===== config.mk =====
export PLATFORM = asap7
export DESIGN_NAME = register_bank
export DESIGN_NICKNAME = d
export VERILOG_FILES = /design/src/rtl/potatov_pkg.sv /design/src/rtl/register_scoreboard.sv /design/src/rtl/register_bank.sv
export SDC_FILE = /design/constraint.sdc
export NUM_CORES = 2
export LEC_CHECK = 0
export BUFFER_PORTS_ARGS = -buffer_cell BUFx4_ASAP7_75t_R
export CAP_MARGIN = 20
export CELL_PAD_IN_SITES_DETAIL_PLACEMENT = 1
export CELL_PAD_IN_SITES_GLOBAL_PLACEMENT = 1
export CORE_MARGIN = 0.75
export CORE_UTILIZATION = 40
export CORNER = BC
export CTS_BUF_LIST = BUFx8_ASAP7_75t_R BUFx16f_ASAP7_75t_R
export DETAILED_ROUTE_END_ITERATION = 16
export PLACE_DENSITY = 0.68
export RECOVER_POWER = 50
export SLEW_MARGIN = 20
export SYNTH_ARGS = -nofsm -noshare
export SYNTH_HDL_FRONTEND = slang
export SYNTH_SLANG_ARGS = --single-unit

===== constraint.sdc =====
# times in ps, capacitances in fF
create_clock -name clock -period 4770 [get_ports clock]
set_input_delay 954 -clock clock [delete_from_list [all_inputs] [get_ports clock]]
set_output_delay 954 -clock clock [all_outputs]
set_load 0.5 [all_outputs]

===== src/rtl/potatov_pkg.sv =====
// Shared integer-register definitions for the potatov core: default widths
// and the zero-register check used by the register bank and its scoreboard.
package potatov_pkg;
  localparam int XLEN_DEFAULT = 32;
  localparam int REG_AW       = 5;
  localparam int ADDR_MAX_W   = 8;   // widest register index supported (NREGS <= 256)

  function automatic logic is_zero_reg(input logic [ADDR_MAX_W-1:0] addr);
    return addr == '0;
  endfunction
endpackage


===== src/rtl/register_scoreboard.sv =====
// Busy scoreboard: one pending bit per register, set by claim, cleared by
// writeback or flush, with a registered popcount of the busy vector.
module register_scoreboard
  import potatov_pkg::*;
#(
  parameter int NREGS = 32,
  parameter int NREAD = 2,
  localparam int AW   = $clog2(NREGS)
) (
  input  logic                clock,
  input  logic                reset,
  input  logic                claim_valid,
  input  logic [AW-1:0]       claim_addr,
  input  logic                clear_valid,
  input  logic [AW-1:0]       clear_addr,
  input  logic                flush,
  input  logic [NREAD*AW-1:0] lookup_addr,
  output logic [NREAD-1:0]    lookup_busy,
  output logic [AW:0]         count
);
  logic [NREGS-1:0] busy, busy_next;
  logic [AW:0]      count_next;

  // Order matters: flush, then writeback clear, then claim, so the newest
  // owner of a register wins every same-cycle collision.
  always_comb begin
    busy_next = flush ? '0 : busy;
    if (clear_valid) busy_next[clear_addr] = 1'b0;
    if (claim_valid && !is_zero_reg(ADDR_MAX_W'(claim_addr)))
      busy_next[claim_addr] = 1'b1;
    busy_next[0] = 1'b0;
    count_next = '0;
    for (int i = 1; i < NREGS; i++)
      count_next = count_next + {{AW{1'b0}}, busy_next[i]};
  end

  always_ff @(posedge clock or posedge reset) begin
    if (reset) begin
      busy  <= '0;
      count <= '0;
    end else begin
      busy  <= busy_next;
      count <= count_next;
    end
  end

  for (genvar i = 0; i < NREAD; i++) begin : g_lookup
    assign lookup_busy[i] = busy[lookup_addr[i*AW +: AW]];
  end
endmodule


===== src/rtl/register_bank.sv =====
// Integer register file: NREAD combinational read ports, one write port,
// optional write-to-read bypass, and a busy scoreboard for RAW hazards.
module register_bank
  import potatov_pkg::*;
#(
  parameter int XLEN   = XLEN_DEFAULT,
  parameter int NREGS  = 32,
  parameter int NREAD  = 2,
  parameter int BYPASS = 1,
  localparam int AW    = $clog2(NREGS)
) (
  input  logic                  clock,
  input  logic                  reset,
  input  logic [NREAD*AW-1:0]   rd_addr,
  output logic [NREAD*XLEN-1:0] rd_data,
  output logic [NREAD-1:0]      rd_busy,
  input  logic                  wr_valid,
  input  logic [AW-1:0]         wr_addr,
  input  logic [XLEN-1:0]       wr_data,
  input  logic                  claim_valid,
  input  logic [AW-1:0]         claim_addr,
  input  logic                  flush,
  output logic [AW:0]           busy_count
);
  logic [XLEN-1:0]  mem [1:NREGS-1];
  logic [NREAD-1:0] sb_busy;
  logic             wr_en;

  assign wr_en = wr_valid && !is_zero_reg(ADDR_MAX_W'(wr_addr));

  always_ff @(posedge clock or posedge reset) begin
    if (reset) begin
      for (int i = 1; i < NREGS; i++) mem[i] <= '0;
    end else if (wr_en) begin
      mem[wr_addr] <= wr_data;
    end
  end

  register_scoreboard #(.NREGS(NREGS), .NREAD(NREAD)) u_sb (
    .clock       (clock),
    .reset       (reset),
    .claim_valid (claim_valid),
    .claim_addr  (claim_addr),
    .clear_valid (wr_valid),
    .clear_addr  (wr_addr),
    .flush       (flush),
    .lookup_addr (rd_addr),
    .lookup_busy (sb_busy),
    .count       (busy_count)
  );

  for (genvar i = 0; i < NREAD; i++) begin : g_rd
    logic [AW-1:0]   a;
    logic [XLEN-1:0] d;
    logic            b;
    logic            fwd;

    assign a   = rd_addr[i*AW +: AW];
    assign fwd = (BYPASS != 0) && wr_valid && (wr_addr == a);

    // A forwarded write retires the hazard, so the reader sees it as not busy.
    always_comb begin
      d = '0;
      b = 1'b0;
      if (!is_zero_reg(ADDR_MAX_W'(a))) begin
        if (fwd) begin
          d = wr_data;
        end else begin
          d = mem[a];
          b = sb_busy[i];
        end
      end
    end

    assign rd_data[i*XLEN +: XLEN] = d;
    assign rd_busy[i]              = b;
  end
endmodule


-- Yosys cells after proc, flatten, opt, wreduce, memory -nomap -nowiden
Index checks and enable logic that the tools add are counted.
- register bits: 1029
- output and inout port bits: 72
- logic and storage cells: 122
- add/sub/neg operators: 30
- order comparisons: 10
- equal/unequal tests: 2
- mux-type cells: 28
- bitwise operators: 6
- reductions and logical operators: 13
- operators by type and width (operator ; number):
    992-bit bitwise mux ; 1
    32-bit 2-to-1 mux ; 12
    32-bit binary-select mux with 5-bit select ; 2
    6-bit by 1-bit adder with 6-bit output ; 29
    32-bit demux with 5-bit select ; 1
    32-bit AND ; 1
    32-bit NOT ; 1
    32-bit OR ; 1
    5-bit by 6-bit < comparator with 1-bit output, second input constant ; 4
    5-bit zero test ; 4
    6-bit greater-or-equal comparator, second input constant ; 3
    5-bit NOT with 6-bit output ; 3
    1-bit binary-select mux with 5-bit select ; 2
    1-bit demux with 5-bit select ; 2
    5-bit == test ; 2
    5-bit by 1-bit greater-or-equal comparator with 1-bit output, second input constant ; 2
    1-bit 2-to-1 mux ; 8
    1-bit logical AND ; 7
    6-bit by 1-bit < comparator with 1-bit output, second input constant ; 1
    1-bit by 1-bit adder with 2-bit output ; 1
    1-bit zero test ; 2

-- Depth between registers and ports, before layout
- depth after elaboration: 39
- mapped depth: 25

-- Modules after synthesis
Synthesis repeated with hierarchy kept, for this count alone.
- cells, all modules: 7347
- area total of the unflattened synthesis: 967.325 sq um
- by module, submodules not included (module ; times used ; cells each ; area an instance (sq um)):
    register_bank ; 1 ; 6978 ; 923.249
    register_scoreboard ; 1 ; 369 ; 44.075

-- Worst setup path after synthesis
OpenSTA, ideal clock, no wires.
- kind: input-to-output
- start point: in rd_addr[0]
- end point: out rd_busy[0]
- arrival time: 1132.0 ps
- data required time: 3816.0 ps
- setup slack: 2684.0 ps
- cell stages on the path: 10
- path through: BUFx6f BUFx6f BUFx3 NAND2x1 OA211x2 OR3x1 AO33x2 OR3x1 AND2x2 BUFx2
- longest elaborated chain between the ends: 4
- elaborated cells between the ends (all ways): 7
- ends and longest elaborated chain (element ; line ; RTL):
    from (decl) ; register_bank.sv:14 ; input logic [NREAD*AW-1:0] rd_addr,
    1-bit binary-select mux with 5-bit select / 5-bit == test (equally long branches) ; register_scoreboard.sv:48, register_bank.sv:59 ;
    1-bit 2-to-1 mux (implied by the code) / 1-bit logical AND (equally long branches) ; register_scoreboard.sv:48, register_bank.sv:59 ;
    1-bit 2-to-1 mux ; register_bank.sv:66 ; if (fwd) begin
    1-bit 2-to-1 mux * ; register_bank.sv:65 ; if (!is_zero_reg(ADDR_MAX_W'(a))) begin
    to (decl) ; register_bank.sv:16 ; output logic [NREAD-1:0] rd_busy,
Every way passes the cells marked *; elsewhere a longest branch is shown, timed or not. The select of a mux whose other input is x is not followed.

-- Worst setup path in the final report
- start point: in rd_addr[5]
- end point: out rd_data[58]
- longest elaborated chain between the ends: 6
- elaborated cells between the ends (all ways): 9
- ends and longest elaborated chain (element ; line ; RTL):
    5-bit NOT with 6-bit output (implied by the code) ; register_bank.sv:69 ; d = mem[a];
    32-bit binary-select mux with 5-bit select ; register_bank.sv:69 ;
    32-bit 2-to-1 mux (implied by the code) (2 in a row) ; register_bank.sv:69 ;
    32-bit 2-to-1 mux ; register_bank.sv:66 ;
    32-bit 2-to-1 mux * ; register_bank.sv:65 ;
    to (decl) ; register_bank.sv:15 ; output logic [NREAD*XLEN-1:0] rd_data,
Marks and branches as above.

==> results.py <==
metrics = {
    "timing": {
        "setup-violations-final": 0,
        "final_max_slew_viol_count": 336,
        "fin_tns_setup_ps": 0,
        "worst_slew_pin_slew_ps": 467.9,
        "rsz0062_at_grt": "false",
        "clock-skew-final_ps": 7.553,
        "fin_ws_ps": 2363,
        "fmax_mhz": 415.5,
        "finalCritPeriodShare_pct": 50.45,
        "slew_headroom_pct": -46.21,
        "hold_viol": 0,
        "finalCriticalPeriod_ps": 2407,
    },
    "drt": {
        "wl_m3_mm": 18.18,
        "wl_mm": 36.95,
        "vias": 80740,
        "ant_nets": 0,
        "drc": 0,
        "via_per_inst": 9.596,
        "wl_per_cell_um": 4.391,
        "firstDrtPassIters": 6,
        "dr.first_iter.drc_count": 2157,
        "highest_layer": "M6",
        "wl_m2_mm": 12.54,
        "dr_wl_m4_mm": 5.453,
    },
    "logic_synthesis": {
        "synth_simple_gate_area_share_pct": 19.99,
        "synth_ff_type": "DFFASRHQNx1",
        "synth.distinct_cells": 40,
        "synth_comb_area_leader": "compound AO/OA/AOI/OAI gates",
        "yosys_warnings": 1,
        "async_flop_share_pct": 100.0,
        "synth-compound-area-share_pct": 30.74,
        "synth_fa_ha_area_share_pct": 0.5263,
        "seq_area_frac_synth_pct": 40.19,
        "syn_avg_cell_area_um2": 0.1323,
        "netlist_area_um2": 969.7,
        "synth_seq_cells": 1028,
        "synth-xor-area-share_pct": 0.1489,
        "synth_cells": 7329,
    },
    "status": {
        "violations": "max-capacitance violations, max-slew violations",
        "outcome": "complete, but fails checks",
    },
    "critical_path": {
        "required_ps": 3816,
        "critPathCapture": "rd_data[58]",
        "arrival_ps": 1453,
        "r2r_slack_ps": 4241,
        "cp-startpoint": "rd_addr[5]",
        "crit_path_end_kind": "primary output",
        "rr_worst_depth": 18,
        "rr_endpoint": "u_sb.count[3]",
        "worstPathMaxFanout": 72,
        "critPathKind": "input port to primary output",
        "worstSetupStartpointType": "input port",
        "rr_startpoint": "u_sb.busy[1]",
    },
    "grt": {
        "grt_start_max_net_pins": 135,
        "gr-total-overflow": 0,
        "grt_util_all_layers_pct": 16.53,
        "grt_pass1_vias": 67440,
        "grt_pass1_wl_mm": 49.98,
    },
    "pwr": {
        "power_density_nw_per_um2": 1020,
        "power_frac_clock_pct": 24.4,
        "switchingPower_uw": 338.6,
        "leakagePower_nw": 552.6,
        "internal_power_uw": 703.6,
        "vdd_ir_drop_max_v": 0.0005315,
        "swShare_pct": 32.47,
        "p_seq_share_pct": 42.6,
        "p_comb_share_pct": 33.1,
    },
    "cells_and_area": {
        "area_growth_pct": 5.398,
        "fin_nets": 7998,
        "diodes": 0,
        "seqCellArea_um2": 389.7,
        "multi_input_area_um2": 499.2,
        "utilization_pct": 42.28,
        "nFillCells": 14940,
        "drive_gt1_share_pct": 33.68,
    },
    "place": {
        "io_buffers": 127,
        "gp_congestion": 0.5927,
        "pre_cts_ws_ps": 2428,
        "dp_hpwl_mm": 20.77,
    },
    "die": {
        "ios": 129,
        "die_y_um": 50.74,
        "die_x_um": 50.74,
        "core_region_area_um2": 2417,
        "start_util_pct": 40.11,
        "design.die.area_um2": 2574,
        "rows": 182,
    },
    "hold_path": {
        "holdPathStages": 1,
        "hp-class": "flop to flop",
    },
    "run": {
        "maxCapViolations": 4,
    },
    "cts": {
        "cts.sinks": 1028,
        "clock_path_buffers": 3,
        "cts_tree": "done",
        "h-tree-depth": 2,
        "cts-root-buf": "BUFx16f",
        "numCtsBuffers": 58,
        "hold_buffers": 0,
        "clk_pin_slew_ps": 13,
        "clk_latency_ps": 80,
        "cts_setup_buffers": 0,
        "post_cts_resized": 0,
    },
}
through the flow:
step	instance area [um2]	hold WS, ps	instances	total power, mW
floorplan	1015	40.19	8356	0.7733
global placement	996.7	41.88	8298	0.7831
detailed placement	996.7	42.49	8298	0.7872
CTS	1020	42.70	8400	1.036
global route	1022	43.47	8414	1.066
finish	1022	42.59	8414	1.043
cell usage after synthesis (57+ instances only):
| library cell | count | area [um2] |
|---|---|---|
| AND2x2 | 175 | 15.31 |
| AO32x1 | 57 | 6.648 |
| INVx1 | 518 | 22.66 |
| OA21x2 | 1102 | 112.5 |
| OR4x1 | 103 | 10.51 |
| OR2x2 | 188 | 16.45 |
| BUFx3 | 81 | 7.086 |
| NAND2x1 | 1403 | 122.7 |
| AND3x1 | 84 | 7.348 |
| AO21x1 | 602 | 52.66 |
| OR3x1 | 148 | 12.95 |
| BUFx2 | 651 | 47.46 |
| DFFASRHQNx1 | 1028 | 389.7 |
| NOR2x1 | 72 | 6.299 |
| OA211x2 | 759 | 88.53 |
power groups by stage:
stage | clock (mW) | combinational, mW | sequential [mW]
6_report | 0.254 | 0.345 | 0.444
3_5_place_dp | 0 | 0.338 | 0.449
5_1_grt | 0.263 | 0.356 | 0.447
2_1_floorplan | 0 | 0.295 | 0.478
3_3_place_gp | 0 | 0.335 | 0.448
4_1_cts | 0.253 | 0.339 | 0.443
logic make-up after synthesis:
kind of cell / count (synthesis)
XOR/XNOR: 9
AND/OR/NAND/NOR: 2194
other: 2
buffers and inverters: 1282
flip-flops: 1028
AO/OA/AOI/OAI: 2789
adder cells (fa/ha/maj): 25
worst min path at each step:
stage | start | to | slack, ps
final | mem[296] | mem[296] | 43
after global routing | mem[352] | mem[352] | 43
after CTS | mem[352] | mem[352] | 43
after detailed placement | mem[296] | mem[296] | 42
after global placement | mem[296] | mem[296] | 42
after floorplan | mem[352] | mem[352] | 40
layout make-up:
class,count,area share (%)
Tie cell,1029,4.404
Clock inverter,28,0.1655
Sequential cell,1028,38.13
Clock buffer,74,2.108
Multi-Input combinational cell,5017,48.85
Inverter,521,2.251
Tap cell,456,1.301
Timing Repair Buffer,261,2.792
per-layer routing:
metal  vias to the layer above  GRT usage [%]
M1                       25330              -
M2                       47950          38.32
M3                        6977          34.44
M4                         474          5.614
M5                           4          2.265
M6                           0              0
M7                           -              0
worst max-delay path, stage by stage:
cell and delay, ps:
BUFx12 18, BUFx6f 27, BUFx16f 22, BUFx16f 32, BUFx3 63, AND2x2 51, OA211x2 27, OR4x1 26
AND3x1 13, OR4x1 26, OA211x2 28, BUFx4 21
flip-flops by register name, indices dropped and copies added (netlist names):
name / count
u_sb.busy: 31
u_sb.count: 5
mem: 992
cells in the final DEF, fill, tap and decap left out, types with 103 or more instances in the layout:
master	count
AND2x2	175
AO21x1	602
BUFx4	120
DFFASRHQNx1	1028
INVx1	524
NAND2x1	1393
OA211x2	759
OA21x2	1102
OR2x2	188
OR3x1	148
OR4x1	103
TIEHIx1	1028
No activity file was read; power rests on OpenSTA's default activity.
